File: config.mk
export PLATFORM = ihp-sg13g2
export DESIGN_NAME = us_seq_ctrl
export DESIGN_NICKNAME = d
export VERILOG_FILES = /design/src/rtl/us_seq_ctrl.sv
export SDC_FILE = /design/constraint.sdc
export NUM_CORES = 1
export LEC_CHECK = 0
export ABC_AREA = 0
export ABC_CLOCK_PERIOD_IN_PS = 4400
export BUFFER_PORTS_ARGS = -buffer_cell sg13g2_buf_2
export CAP_MARGIN = 25
export CORE_MARGIN = 25
export CORE_UTILIZATION = 40
export DETAILED_ROUTE_END_ITERATION = 6
export PLACE_DENSITY = 0.6
export SETUP_SLACK_MARGIN = 0.5
export SYNTH_ARGS = -nofsm -noshare
export SYNTH_HDL_FRONTEND = slang
export SYNTH_SLANG_ARGS = --single-unit
File: constraint.sdc
create_clock -name clk -period 4.4 [get_ports clk]
set_clock_uncertainty 0.2 [all_clocks]
set_input_delay 0.66 -clock clk [delete_from_list [all_inputs] [get_ports clk]]
set_output_delay 0.66 -clock clk [all_outputs]
set_load 0.01 [all_outputs]
File: src/rtl/us_seq_ctrl.sv
// Ultrasound sequencer: ramps a DAC level toward a commanded target, then runs a
// transmit burst and/or a receive listening window, with an overriding off command.
module us_seq_ctrl #(
    parameter int AMOUNT_WIDTH  = 8,
    parameter int BURST_CYCLES  = 16,
    parameter int LISTEN_CYCLES = 1024
) (
    input  logic                    clk,
    input  logic                    rst_n,
    input  logic                    cmd_valid,
    input  logic                    on,
    input  logic                    off,
    input  logic                    increase,
    input  logic                    decrease,
    input  logic                    send,
    input  logic                    receive,
    input  logic [AMOUNT_WIDTH-1:0] amount,
    output logic [AMOUNT_WIDTH-1:0] dac_level,
    output logic                    dac_wr,
    output logic                    tx_en,
    output logic                    rx_en,
    output logic                    busy,
    output logic                    cmd_drop
);

    localparam int CNT_MAX = (BURST_CYCLES > LISTEN_CYCLES) ? BURST_CYCLES : LISTEN_CYCLES;
    localparam int CNT_W   = (CNT_MAX > 1) ? $clog2(CNT_MAX) : 1;
    localparam logic [CNT_W-1:0]        BURST_END  = CNT_W'(BURST_CYCLES - 1);
    localparam logic [CNT_W-1:0]        LISTEN_END = CNT_W'(LISTEN_CYCLES - 1);
    localparam logic [CNT_W-1:0]        CNT_ONE    = CNT_W'(1'b1);
    localparam logic [AMOUNT_WIDTH-1:0] AMT_ONE    = AMOUNT_WIDTH'(1'b1);
    localparam logic [AMOUNT_WIDTH-1:0] AMT_ZERO   = {AMOUNT_WIDTH{1'b0}};

    typedef enum logic [2:0] {
        ST_OFF  = 3'd0,
        ST_IDLE = 3'd1,
        ST_RAMP = 3'd2,
        ST_TX   = 3'd3,
        ST_RX   = 3'd4
    } state_t;

    function automatic logic [AMOUNT_WIDTH-1:0] sat_add(input logic [AMOUNT_WIDTH-1:0] a,
                                                        input logic [AMOUNT_WIDTH-1:0] b);
        logic [AMOUNT_WIDTH:0] sum;
        sum = {1'b0, a} + {1'b0, b};
        return sum[AMOUNT_WIDTH] ? {AMOUNT_WIDTH{1'b1}} : sum[AMOUNT_WIDTH-1:0];
    endfunction

    function automatic logic [AMOUNT_WIDTH-1:0] sat_sub(input logic [AMOUNT_WIDTH-1:0] a,
                                                        input logic [AMOUNT_WIDTH-1:0] b);
        return (a < b) ? AMT_ZERO : (a - b);
    endfunction

    state_t                  state_r, state_nxt_s;
    logic [AMOUNT_WIDTH-1:0] target_r, target_nxt_s;
    logic                    tx_pend_r, tx_pend_nxt_s;
    logic                    rx_pend_r, rx_pend_nxt_s;
    logic [CNT_W-1:0]        cnt_r, cnt_nxt_s;
    logic [AMOUNT_WIDTH-1:0] dac_nxt_s;
    logic                    dac_wr_nxt_s;
    logic                    drop_nxt_s;
    logic                    useful_s;

    // A command in IDLE/RAMP is only acted on if it adjusts the target or queues a burst/window.
    assign useful_s = (increase ^ decrease) | send | receive;

    // Next-state, target, pending flags, counter and DAC step decisions.
    always_comb begin
        state_nxt_s   = state_r;
        target_nxt_s  = target_r;
        tx_pend_nxt_s = tx_pend_r;
        rx_pend_nxt_s = rx_pend_r;
        cnt_nxt_s     = cnt_r;
        dac_nxt_s     = dac_level;
        dac_wr_nxt_s  = 1'b0;
        drop_nxt_s    = 1'b0;
        if (cmd_valid && off) begin
            state_nxt_s   = ST_OFF;
            target_nxt_s  = AMT_ZERO;
            tx_pend_nxt_s = 1'b0;
            rx_pend_nxt_s = 1'b0;
            cnt_nxt_s     = {CNT_W{1'b0}};
            dac_nxt_s     = AMT_ZERO;
            dac_wr_nxt_s  = (dac_level != AMT_ZERO);
        end else begin
            case (state_r)
                ST_OFF: begin
                    if (cmd_valid && on) begin
                        target_nxt_s = amount;
                        state_nxt_s  = (amount == dac_level) ? ST_IDLE : ST_RAMP;
                    end else begin
                        drop_nxt_s = cmd_valid;
                    end
                end
                ST_IDLE, ST_RAMP: begin
                    if (cmd_valid && increase && !decrease) begin
                        target_nxt_s = sat_add(target_r, amount);
                    end else if (cmd_valid && decrease && !increase) begin
                        target_nxt_s = sat_sub(target_r, amount);
                    end else begin
                        target_nxt_s = target_r;
                    end
                    drop_nxt_s    = cmd_valid & ((increase & decrease) | ~useful_s);
                    tx_pend_nxt_s = tx_pend_r | (cmd_valid & send);
                    rx_pend_nxt_s = rx_pend_r | (cmd_valid & receive);
                    // Keep stepping until the level meets the target it was heading to.
                    if ((state_r == ST_RAMP) && (dac_level != target_r)) begin
                        dac_nxt_s    = (dac_level < target_r) ? (dac_level + AMT_ONE)
                                                              : (dac_level - AMT_ONE);
                        dac_wr_nxt_s = 1'b1;
                    end else if (target_nxt_s != dac_level) begin
                        state_nxt_s = ST_RAMP;
                    end else if (tx_pend_nxt_s) begin
                        state_nxt_s   = ST_TX;
                        tx_pend_nxt_s = 1'b0;
                        cnt_nxt_s     = {CNT_W{1'b0}};
                    end else if (rx_pend_nxt_s) begin
                        state_nxt_s   = ST_RX;
                        rx_pend_nxt_s = 1'b0;
                        cnt_nxt_s     = {CNT_W{1'b0}};
                    end else begin
                        state_nxt_s = ST_IDLE;
                    end
                end
                ST_TX: begin
                    drop_nxt_s = cmd_valid;
                    if (cnt_r == BURST_END) begin
                        cnt_nxt_s = {CNT_W{1'b0}};
                        if (rx_pend_r) begin
                            state_nxt_s   = ST_RX;
                            rx_pend_nxt_s = 1'b0;
                        end else begin
                            state_nxt_s = ST_IDLE;
                        end
                    end else begin
                        cnt_nxt_s = cnt_r + CNT_ONE;
                    end
                end
                ST_RX: begin
                    drop_nxt_s = cmd_valid;
                    if (cnt_r == LISTEN_END) begin
                        cnt_nxt_s   = {CNT_W{1'b0}};
                        state_nxt_s = ST_IDLE;
                    end else begin
                        cnt_nxt_s = cnt_r + CNT_ONE;
                    end
                end
                default: begin
                    state_nxt_s = ST_OFF;
                end
            endcase
        end
    end

    // State, internal registers and registered outputs; enables follow the next state
    // so tx_en/rx_en are high in exactly the cycles spent in TX/RX.
    always_ff @(posedge clk or negedge rst_n) begin
        if (!rst_n) begin
            state_r   <= ST_OFF;
            target_r  <= AMT_ZERO;
            tx_pend_r <= 1'b0;
            rx_pend_r <= 1'b0;
            cnt_r     <= {CNT_W{1'b0}};
            dac_level <= AMT_ZERO;
            dac_wr    <= 1'b0;
            tx_en     <= 1'b0;
            rx_en     <= 1'b0;
            busy      <= 1'b0;
            cmd_drop  <= 1'b0;
        end else begin
            state_r   <= state_nxt_s;
            target_r  <= target_nxt_s;
            tx_pend_r <= tx_pend_nxt_s;
            rx_pend_r <= rx_pend_nxt_s;
            cnt_r     <= cnt_nxt_s;
            dac_level <= dac_nxt_s;
            dac_wr    <= dac_wr_nxt_s;
            tx_en     <= (state_nxt_s == ST_TX);
            rx_en     <= (state_nxt_s == ST_RX);
            busy      <= (state_nxt_s == ST_RAMP) || (state_nxt_s == ST_TX) ||
                         (state_nxt_s == ST_RX);
            cmd_drop  <= drop_nxt_s;
        end
    end

endmodule

==> results by group, run 1 <==
CTS
  • # resized after CTS: 0
  • Insertion delay to the later sink of the worst-skew pair: 0.23 ns
  • Cts hold-fix bufs: 0
  • Maximum clock path buffer count: 2
  • CTS Buf Count: 9
  • Htree depth: 3
  • CTS sink count: 35
  • Clock-pin slew on the worst setup and hold paths: 0.04 ns
  • Setup bufs post-CTS: 0
  • CTS tree: built
  • Root Buffer: buf_4

STA
  • Max Slew Vio Count: 0
  • Hold_ws: 0.111 ns
  • Endpoints failing hold: 0
  • TNS Setup: 0 ns
  • Minimum clock period: 3.16 ns
  • Post-layout worst setup margin: 1.24 ns
  • Period utilization: 71.7%
  • Worst Max-Slew Pin Slew: 0.439 ns
  • Unrepaired setup endpoints after global routing: false
  • Final setup fails: 0
  • Maximum clock frequency: 317 MHz
  • Max-fanout violation count: 0
  • Slew Limit Headroom: 82.5%

Setup path
  • Critical-path cell list: buf_2 -> nand3b_1 -> nor2_2 -> nor3_1 -> a221oi_1 -> and2_1 -> a21oi_1 -> a221oi_1 -> and4_1 -> nand2_1 -> o21ai_1 -> buf_1 -> a221oi_1
  • Worst path required time: 4.29 ns
  • Setup crit start kind: input pin
  • Critical Path End Type: flip-flop
  • Most used cell, CP: a221oi_1
  • Critical-path top delay cell: a221oi_1
  • Critical-path maximum fanout: 8
  • Slowest stage delay, CP: 0.40 ns
  • CP arrival: 3.04 ns
  • CP Class: in2reg

Layout
  • Final cell count without fillers: 654
  • Post-route cell area: 7640 um2
  • Nets: 668
  • Ant. Diodes: 0
  • Ratio of cells with drive above 1 in the final layout: 6.73%
  • Final design utilization: 42.7%
  • Area Overhead vs Synth: 3.39%
  • Number of filler cells placed in the layout: 1,167

Routing
  • Detailed Route Iter0 Violations: 322
  • Vias/cell: 7.08
  • DRC: 0
  • First-pass DRT Iterations: 5
  • ANT nets after route: 0
  • Routed vias: 4,633
  • DRT Wirelength: 18,100 um
  • Routed len/inst: 27.6 um

Global routing
  • First-pass GRT wire length: 28,700 um
  • Initial antenna violation count: 0
  • GRT Util Overall: 7.15%
  • Vias in the first global route: 4,502
  • Total congestion overflow: 0
  • Largest net degree at the start of global routing: 9

Flow run
  • Maxcap violations: 0

Power and ir drop
  • Pleak: 661 nW
  • Power, Total: 1.77 mW
  • Max IR drop VDD: 0.00378 V
  • Pwr Density: 232 nW/um2

Floorplanning
  • Die height: 186 um
  • # Taps: 0
  • I/O pin cnt: 30
  • Core area: 17,900 um2
  • Starting density of the core: 41.3%
  • Chip width: 186 um
  • Die Area: 34,600 um2
  • Row count: 35

Status
  • Status: completed

Place
  • Routability cong.: 0.549
  • Area after DPL: 7490 um2
  • Port bufs: 29
  • Dpl cells: 640
  • Post-DP HPWL: 14,700 um
  • DP Worst Slack: 1.10 ns

Synthesis
  • Mean post-synth cell area: 11.9 um2
  • Synthesis warning total: 1
  • Synthesized cell area: 7390 um2
  • Cells after synthesis: 619
  • Register area share after synthesis: 23.2%
  • Area contributors post-synth: dfrbpq_1 (23%), o21ai_1 (7.4%), a221oi_1 (6.3%)
  • FF+latch count, synth: 35
  • Area share of the largest cell type after synthesis: 23.2%
  • Cell type with the largest total area after synthesis: dfrbpq_1
  • Syn_nets: 636
  • Count of cell types in the netlist: 34

Min path
  • Worst hold path type: reg2reg
## Yosys cell counts
library cell	number
o21ai_1	60
nor2_1	57
a21oi_1	51
nand2_1	41
inv_1	37
dfrbpq_1	35
a221oi_1	32
buf_1	31
and2_1	26
xnor2_1	26
nand2b_1	21
nor2b_1	21
nand3_1	20
nand4_1	20
buf_2	19
nor4_1	18
a22oi_1	13
nor3_1	13
and3_1	12
a21o_1	10
or2_1	8
xor2_1	8
nand3b_1	7
or3_1	7
or4_1	6
and4_1	5
buf_4	4
buf_8	3
mux2_1	2
nand2_2	2
inv_4	1
nor2_2	1
nor2b_2	1
nor4_2	1
## layout make-up
cell class | instances | area, um2 | area share (%)
Clock inverter | 5 | 27.2 | 0.356
Timing Repair Buffer | 78 | 619 | 8.09
Clock buffer | 9 | 131 | 1.71
Sequential cell | 35 | 1710 | 22.4
Multi-Input combinational cell | 489 | 4940 | 64.6
Inverter | 38 | 212 | 2.78
## power breakdown
part,total (mW),internal (mW),switching (mW)
Combinational,0.993,0.380,0.614
Sequential,0.620,0.546,0.0737
Clock,0.158,0.0783,0.0795
Total,1.77,1.00,0.767
## worst paths after layout
kind                            slack, ns                     from  depth (start not counted)                  endpoint
worst max register to register       1.50  target_r[6]$_DFFE_PN0P_                         13      cnt_r[3]$_DFFE_PN0P_
min in group asynchronous            0.46                    rst_n                          1  dac_level[4]$_DFFE_PN0P_
worst max-delay path                 1.24                cmd_valid                         13      cnt_r[3]$_DFFE_PN0P_
max in group asynchronous            2.59                    rst_n                          5      state_r[1]$_DFF_PN0_
worst min register to register       0.11    tx_pend_r$_DFFE_PN0P_                          2     tx_pend_r$_DFFE_PN0P_
worst min-delay path                 0.11    tx_pend_r$_DFFE_PN0P_                          2     tx_pend_r$_DFFE_PN0P_
## flip-flops by register name, summed over array words and instances (netlist names)
| name | flops |
|---|---|
| target_r | 8 |
| dac_wr | 1 |
| rx_en | 1 |
| busy | 1 |
| rx_pend_r | 1 |
| tx_pend_r | 1 |
| state_r | 2 |
| dac_level | 8 |
| cnt_r | 10 |
| cmd_drop | 1 |
| tx_en | 1 |
## cells in the final DEF (no fill, tap or decap), drive strengths merged
master,synthesis,routed
mux2,2,2
o21ai,60,60
xor2,8,8
and2,26,26
buf,57,87
nand4,20,20
or3,7,7
and3,12,12
nand3,20,20
or2,8,8
nand2,43,43
dfrbpq,35,35
a21o,10,10
a22oi,13,13
nor3,13,13
inv,38,43
nor4,19,19
a21oi,51,51
a221oi,32,32
nor2b,22,22
nor2,58,58
nand2b,21,21
and4,5,5
xnor2,26,26
nand3b,7,7
or4,6,6
## worst max-delay path, delay by kind of cell
family | cells | cell delay [ns]
AOI/OAI and AO/OA | 5 | 0.96
buffers and inverters | 2 | 0.29
and+or+nand+nor | 6 | 1.13
## per-layer routing
layer	share of wire (%)	wire, um	track usage [%]
Metal3	46	8360	11.7
Metal5	0.0055	1	0
Metal2	49	8800	17.5
Metal4	5.0	895	0
## cells by family (layout without fill, tap and decap cells)
logic type / Yosys count / count (layout) / share of synthesized area (%)
xor gates and xnor gates: 34 / 34 / 6.68
DFF: 35 / 35 / 23.2
AOI/OAI and AO/OA: 166 / 166 / 23.5
and+or+nand+nor: 287 / 287 / 36.1
muxes: 2 / 2 / 0.491
buffers and inverters: 95 / 130 / 9.99
No activity file was read; power rests on OpenSTA's default activity.
==> run 2: changes to the inputs <==
--- a/config.mk
+++ b/config.mk
@@ -6,13 +6,13 @@
 export NUM_CORES = 1
 export LEC_CHECK = 0
 export ABC_AREA = 0
-export ABC_CLOCK_PERIOD_IN_PS = 4400
+export ABC_CLOCK_PERIOD_IN_PS = 2600
 export BUFFER_PORTS_ARGS = -buffer_cell sg13g2_buf_2
 export CAP_MARGIN = 25
 export CORE_MARGIN = 25
 export CORE_UTILIZATION = 40
 export DETAILED_ROUTE_END_ITERATION = 6
-export PLACE_DENSITY = 0.6
+export PLACE_DENSITY = 0.62
 export SETUP_SLACK_MARGIN = 0.5
 export SYNTH_ARGS = -nofsm -noshare
 export SYNTH_HDL_FRONTEND = slang
==> constraint.sdc (replaced) <==
create_clock -name clk -period 2.6 [get_ports clk]
set_clock_uncertainty 0.2 [all_clocks]
set_input_delay 0.39 -clock clk [delete_from_list [all_inputs] [get_ports clk]]
set_output_delay 0.39 -clock clk [all_outputs]
set_load 0.01 [all_outputs]
==> run 2 against run 1 <==
Die area did not move. Cell area rose by 17%. Clock power rose by 71%. Critical path depth rose by 4. Sequential share of layout area fell by 3.1 points. Highest routed layer unchanged. First-iteration DRC count rose by 7.8%. Wire length rose by 12%. Flip-flop and latch count did not move. Worst setup slack got worse by 1.1 ns.
==> results by group, run 2 (synthesis results as in run 1) <==
Setup path
  • Critical-path cell list: buf_1 -> buf_1 -> nor2_1 -> a221oi_1 -> a21o_1 -> a221oi_1 -> buf_2 -> nand3b_1 -> a22oi_1 -> buf_1 -> xor2_1 -> and4_1 -> buf_1 -> buf_1 -> nand4_1 -> o21ai_1 -> nor2b_1
  • Reg2reg path depth: 17 (+4)
  • Critical-path maximum fanout: 5 (-3)
  • Critical Path End Type: flip-flop
  • R2R Path Start: target_r[5]$_DFFE_PN0P_
  • Critical-path top delay cell: dfrbpq_2
  • Bufs and invs on worst path: 6 (+4)
  • Setup crit start kind: flip-flop
  • CP delay by family, top: compound AO/OA/AOI/OAI gates
  • CP Class: reg2reg
  • Most used cell, CP: buf_1
  • CP arrival: 2.35 ns (-0.69 ns)
  • Slowest stage delay, CP: 0.22 ns (-0.18 ns)
  • FF-to-FF End: tx_en$_DFF_PN0_
  • Worst path required time: 2.51 ns (-1.78 ns)
  • R2R Setup Slk: 0.16 ns (-1.34 ns)

Min path
  • Worst Hold Depth: 2 (unchanged)
  • Worst hold path endpoint: tx_pend_r$_DFFE_PN0P_
  • Worst hold path type: reg2reg
  • Hold Crit Start: tx_pend_r$_DFFE_PN0P_

Global routing
  • Total congestion overflow: 0 (unchanged)
  • Vias in the first global route: 5,025 (+12%)
  • Largest net degree at the start of global routing: 9 (unchanged)
  • GRT Util Overall: 8.01% (+0.85 points)
  • First-pass GRT wire length: 32,100 um (+12%)
  • Initial antenna violation count: 0 (unchanged)

Routing
  • Routed len/inst: 25.8 um (-6.6%)
  • ANT nets after route: 0 (unchanged)
  • Vias/cell: 6.59 (-7.0%)
  • First-pass DRT Iterations: 5 (unchanged)
  • Routed length on Metal3: 8540 um (+2.2%)
  • Routed vias: 5,185 (+12%)
  • Routed length on Metal2: 10,200 um (+16%)
  • DRT Wirelength: 20,300 um (+12%)
  • DR WL Metal4: 1520 um (+70%)
  • DRC: 0 (unchanged)
  • Detailed Route Iter0 Violations: 347 (+7.8%)

Layout
  • Final cell count without fillers: 787 (+20%)
  • Area Overhead vs Synth: 20.9%
  • Biggest register: cnt_r
  • Ant. Diodes: 0 (unchanged)
  • Max FFs per register: 10 (unchanged)
  • Nets: 801 (+20%)
  • Final design utilization: 49.9% (+7.2 points)
  • Top Registers: cnt_r: 10 flops, dac_level: 8 flops, target_r: 8 flops
  • Commonest non-fill, non-tap cells in the layout: buf_1 (145), o21ai_1 (60), nor2_1 (54), buf_2 (51), a21oi_1 (42)
  • Number of filler cells placed in the layout: 1,134 (-2.8%)
  • Commonest non-fill, non-tap cell in the layout: buf_1
  • Ratio of cells with drive above 1 in the final layout: 14.5% (+7.8 points)

CTS
  • CTS tree: built
  • CTS sink count: 35 (unchanged)
  • Clock-pin slew on the worst setup and hold paths: 0.04 ns (about the same)
  • Root Buffer: buf_4
  • Maximum clock path buffer count: 2 (unchanged)
  • CTS Buf Count: 9 (unchanged)
  • Htree depth: 3 (unchanged)
  • Cts hold-fix bufs: 0 (unchanged)
  • Insertion delay to the later sink of the worst-skew pair: 0.23 ns (about the same)

STA
  • Worst Max-Slew Pin Slew: 0.341 ns (-0.0979 ns)
  • Final setup fails: 0 (unchanged)
  • Unrepaired setup endpoints after global routing: true
  • Slew Limit Headroom: 86.4% (+3.9 points)
  • Period utilization: 93.9%
  • Max-fanout violation count: 0 (unchanged)
  • Minimum clock period: 2.44 ns
  • Maximum clock frequency: 410 MHz
  • Max Slew Vio Count: 0 (unchanged)
  • Endpoints failing hold: 0 (unchanged)

Floorplanning
  • Die Area: 34,600 um2 (unchanged)
  • Row count: 35 (unchanged)
  • # Taps: 0 (unchanged)
  • Die height: 186 um (unchanged)
  • Chip width: 186 um (unchanged)
  • I/O pin cnt: 30 (unchanged)
  • Core area: 17,900 um2 (unchanged)
  • Starting density of the core: 41.3% (unchanged)

Place
  • Post-DP HPWL: 15,900 um (+7.7%)
  • Dpl cells: 719 (+12%)
  • Port bufs: 29 (unchanged)
  • Routability cong.: 0.527 (-4.1%)

Power and ir drop
  • Pleak: 589 nW (-11%)
  • Pwr Density: 389 nW/um2 (+68%)
  • Max IR drop VDD: 0.00520 V (+37%)
  • Power, Total: 3.48 mW (+96%)

Status
  • Status: completed

Flow run
  • Maxcap violations: 0 (unchanged)
## run 2: cell types whose count changed in the layout (fill, tap and decap cells not counted), moves of 4 or more
cell,change
dfrbpq_2,+8
buf_1,+96
buf_2,+22
buf_8,+4
a21oi_2,+9
buf_4,+11
dfrbpq_1,-8
a21oi_1,-9
## run 2: through the flow
stage	setup TNS, ns	hold WS [ns]	instance area, um2	setup slack (ns)
2_1_floorplan	0	0.0818	7440	0.318
3_3_place_gp	-0.736	0.0978	8130	-0.0817
3_5_place_dp	-1.17	0.101	8130	-0.112
4_1_cts	0	0.117	8690	0.213
5_1_grt	-0.0427	0.138	8940	-0.0183
6_report	0	0.120	8940	0.158
## run 2: per-layer routing
| metal | track usage [%] | share of wire (%) | up-vias |
|---|---|---|---|
| Metal4 | 0.420 | 7.5 | 2 |
| Metal5 | 0 | 0.099 | - |
| Metal2 | 20.4 | 50 | 2418 |
| Metal1 | - | - | 2550 |
| Metal3 | 12.1 | 42 | 215 |
## run 2: where the power goes
group          total [mW]  switching, mW  internal, mW
combinational        2.15           1.22         0.938
clock               0.270          0.137         0.133
sequential           1.06          0.121         0.934
## run 2: layout make-up
type	count	area, um2	share of cell area (%)
clock buffer	9	131	1.46
clock inverter	5	27.2	0.305
inverter	38	214	2.40
multi-input combinational	489	5070	56.7
sequential	35	1730	19.4
timing repair buffer	211	1770	19.8
## run 2: how the worst max path moves through the flow
stage	startpoint	end	slack [ns]	cells after the start
floorplan	amount[2]	cnt_r[1]$_DFFE_PN0P_	0.32	14
finish	target_r[5]$_DFFE_PN0P_	tx_en$_DFF_PN0_	0.16	17
global route	target_r[1]$_DFFE_PN0P_	cnt_r[7]$_DFFE_PN0P_	-0.02	14
CTS	target_r[3]$_DFFE_PN0P_	busy$_DFF_PN0_	0.21	13
global placement	amount[5]	cnt_r[8]$_DFFE_PN0P_	-0.08	15
detailed placement	amount[5]	cnt_r[7]$_DFFE_PN0P_	-0.11	15
## run 2: worst min-delay path, delay by kind of cell (launching register included)
kind | cells | cell delay [ns]
buffers and inverters | 1 | 0.03
AOI/OAI and AO/OA | 1 | 0.07
DFF | 1 | 0.19
## run 2: timing repair
action | 4_1_cts | 5_1_grt
setup buffers | 36 | 18
cloned | 0 | 0
pin swaps | 29 | 27
resized for setup | 28 | 22
endpoints found under the setup margin | 18 | 29
==> run 3: changes to the inputs <==
--- a/config.mk
+++ b/config.mk
@@ -8,11 +8,12 @@
 export ABC_AREA = 0
 export ABC_CLOCK_PERIOD_IN_PS = 2600
 export BUFFER_PORTS_ARGS = -buffer_cell sg13g2_buf_2
-export CAP_MARGIN = 25
+export CAP_MARGIN = 20
+export CORE_ASPECT_RATIO = 0.9
 export CORE_MARGIN = 25
-export CORE_UTILIZATION = 40
+export CORE_UTILIZATION = 27
 export DETAILED_ROUTE_END_ITERATION = 6
-export PLACE_DENSITY = 0.62
+export PLACE_DENSITY = 0.47
 export SETUP_SLACK_MARGIN = 0.5
 export SYNTH_ARGS = -nofsm -noshare
 export SYNTH_HDL_FRONTEND = slang
==> run 3 against run 2 <==
Count of clock-buffer cells in the layout is the same. Sequential share of layout area decreased by 0.93 points. Register-to-register slack lost 0.04 ns. Flip-flop and latch count did not move. Critical endpoint is now state_r[1]$_DFF_PN0_. Largest cell class unchanged.
==> results by group, run 3 (synthesis results as in run 1) <==
Routing
  • Routed vias: 5,175 (-0.19%)
  • DRT Wirelength: 21,600 um (+6.4%)
  • Detailed Route Iter0 Violations: 387 (+12%)
  • Vias/cell: 6.29 (-4.6%)
  • First-pass DRT Iterations: 4 (-1)
  • ANT nets after route: 0 (unchanged)
  • DRC: 0 (unchanged)
  • Routed len/inst: 26.2 um (+1.7%)

Global routing
  • Vias in the first global route: 5,057 (+0.64%)
  • GRT Util Overall: 6.09% (-1.9 points)
  • Initial antenna violation count: 0 (unchanged)
  • Largest net degree at the start of global routing: 9 (unchanged)
  • Total congestion overflow: 0 (unchanged)
  • First-pass GRT wire length: 33,100 um (+3.1%)

CTS
  • CTS tree: built
  • Htree depth: 3 (unchanged)
  • Insertion delay to the later sink of the worst-skew pair: 0.18 ns (-0.05 ns)
  • CTS sink count: 35 (unchanged)
  • Root Buffer: buf_8
  • CTS Buf Count: 9 (unchanged)
  • Clock-pin slew on the worst setup and hold paths: 0.03 ns (about the same)
  • Cts hold-fix bufs: 0 (unchanged)
  • Maximum clock path buffer count: 2 (unchanged)

Setup path
  • Critical Path End Type: flip-flop
  • Setup crit start kind: input pin
  • FF-to-FF End: state_r[1]$_DFF_PN0_
  • Critical-path maximum fanout: 8 (+3)
  • CP arrival: 2.38 ns (+0.03 ns)
  • R2R Setup Slk: 0.12 ns (-0.04 ns)
  • CP Class: in2reg
  • Reg2reg path depth: 16 (-1)
  • R2R Path Start: target_r[6]$_DFFE_PN0P_
  • Worst path required time: 2.45 ns (-0.06 ns)

STA
  • Slew Limit Headroom: 84.2% (-2.2 points)
  • TNS Setup: 0 ns (unchanged)
  • Max-fanout violation count: 0 (unchanged)
  • Minimum clock period: 2.53 ns (+0.0854 ns)
  • Maximum clock frequency: 396 MHz (-3.4%)
  • Unrepaired setup endpoints after global routing: true
  • Period utilization: 97.2% (+3.3 points)
  • Hold_ws: 0.108 ns (-0.0126 ns)
  • Worst Max-Slew Pin Slew: 0.397 ns (+0.0559 ns)
  • Max Slew Vio Count: 0 (unchanged)
  • Final setup fails: 0 (unchanged)
  • Endpoints failing hold: 0 (unchanged)

Layout
  • Commonest non-fill, non-tap cell in the layout: buf_1
  • Nets: 837 (+4.5%)
  • Max FFs per register: 10 (unchanged)
  • Area Overhead vs Synth: 26.8%
  • Top Registers: cnt_r: 10 flops, dac_level: 8 flops, target_r: 8 flops
  • Number of filler cells placed in the layout: 1,883 (+66%)
  • Ant. Diodes: 0 (unchanged)
  • Commonest non-fill, non-tap cells in the layout: buf_1 (172), o21ai_1 (60), buf_2 (58), nor2_1 (55), a21oi_1 (43)
  • Biggest register: cnt_r
  • Ratio of cells with drive above 1 in the final layout: 14.8% (+0.34 points)
  • Final cell count without fillers: 823 (+4.6%)

Power and ir drop
  • P_sw: 1.49 mW (+0.98%)
  • Pleak: 1120 nW (+90%)
  • Sw Ratio: 41.1% (-1.3 points)
  • Int Pwr: 2.13 mW (+6.4%)
  • Gate power share: 58.9% (-3.0 points)
  • Clk pwr share: 11.5% (+3.7 points)
  • Max IR drop VDD: 0.00717 V (+38%)
  • Pwr Density: 386 nW/um2 (-0.78%)
  • Sequential power share: 29.6% (-0.7 points)

Place
  • Post-DP HPWL: 17,200 um (+8.5%)
  • Port bufs: 29 (unchanged)
  • Dpl cells: 750 (+4.3%)
  • Routability cong.: 0.493 (-6.5%)

Floorplanning
  • # Taps: 0 (unchanged)
  • Core area: 26,900 um2 (+50%)
  • Row count: 41 (+17%)
  • I/O pin cnt: 30 (unchanged)
  • Starting density of the core: 27.5% (-14 points)
  • Die Area: 46,500 um2 (+34%)
  • Chip width: 224 um (+21%)
  • Die height: 207 um (+11%)

Min path
  • Worst hold path endpoint: tx_pend_r$_DFFE_PN0P_
  • Worst hold path type: reg2reg
  • Worst Hold Depth: 2 (unchanged)
  • Hold Crit Start: tx_pend_r$_DFFE_PN0P_

Flow run
  • Maxcap violations: 0 (unchanged)

Status
  • Status: completed
-- run 3: cell types whose count changed in the layout (fill, tap and decap cells not counted), moves of 2 or more --
cell / delta
buf_1: +27
buf_16: +2
buf_2: +7
buf_4: -10
buf_8: +10
nor2b_1: -3
nor2b_2: +3
-- run 3: layer usage --
metal / track usage (%) / wire length (um)
Metal5: 0 / 67
Metal4: 0.153 / 957
Metal3: 10.2 / 9900
Metal2: 14.5 / 10700
-- run 3: worst max-delay path: stages --
cell	delay (ns)
buf_2	0.06
buf_2	0.11
inv_1	0.05
nor2_1	0.07
buf_2	0.13
nand3_1	0.14
buf_1	0.11
nor4_2	0.15
nand3_1	0.14
and2_1	0.11
a221oi_1	0.15
buf_2	0.12
buf_1	0.07
and3_1	0.14
nand4_1	0.16
buf_2	0.13
a21oi_2	0.09
nor2_1	0.05
-- run 3: worst max-delay path by stage --
stage	start	endpoint	slack (ns)	cells past startpoint
after floorplan	amount[2]	cnt_r[1]$_DFFE_PN0P_	0.32	14
after global placement	amount[6]	busy$_DFF_PN0_	-0.08	15
after detailed placement	amount[2]	busy$_DFF_PN0_	-0.14	13
after CTS	increase	tx_en$_DFF_PN0_	0.15	16
after global routing	decrease	state_r[1]$_DFF_PN0_	-0.03	16
final	decrease	state_r[1]$_DFF_PN0_	0.07	18
-- run 3: layout make-up --
class / count / area (um2) / share of cell area [%]
repair buffers: 247 / 2130 / 22.7
inverters: 38 / 214 / 2.28
clock inverters: 5 / 27.2 / 0.290
multi-input cells: 489 / 5070 / 54.1
flip-flops and latches: 35 / 1730 / 18.4
clock buffers: 9 / 212 / 2.26
-- run 3: power groups by stage --
stage / logic [mW] / clock network, mW / registers [mW]
floorplan: 1.33 / 0 / 0.984
global placement: 1.84 / 0 / 1.06
detailed placement: 1.86 / 0 / 1.07
CTS: 2.03 / 0.427 / 1.07
global route: 2.36 / 0.449 / 1.09
finish: 2.13 / 0.417 / 1.07
-- run 3: what timing repair did --
action / in CTS / in global routing
setup endpoints to repair: 22 / 29
setup buffers: 44 / 15
resized for setup: 45 / 22
pin swaps: 35 / 24
-- run 3: stage by stage --
step / power (mW) / setup slack (ns) / cell area, um2 / utilization [%]
6_report: 3.62 / 0.0730 / 9380 / 34.8
5_1_grt: 3.90 / -0.0341 / 9380 / 34.8
4_1_cts: 3.53 / 0.153 / 9130 / 33.9
3_5_place_dp: 2.92 / -0.137 / 8330 / 30.9
3_3_place_gp: 2.91 / -0.0784 / 8330 / 30.9
2_1_floorplan: 2.32 / 0.318 / 7440 / -
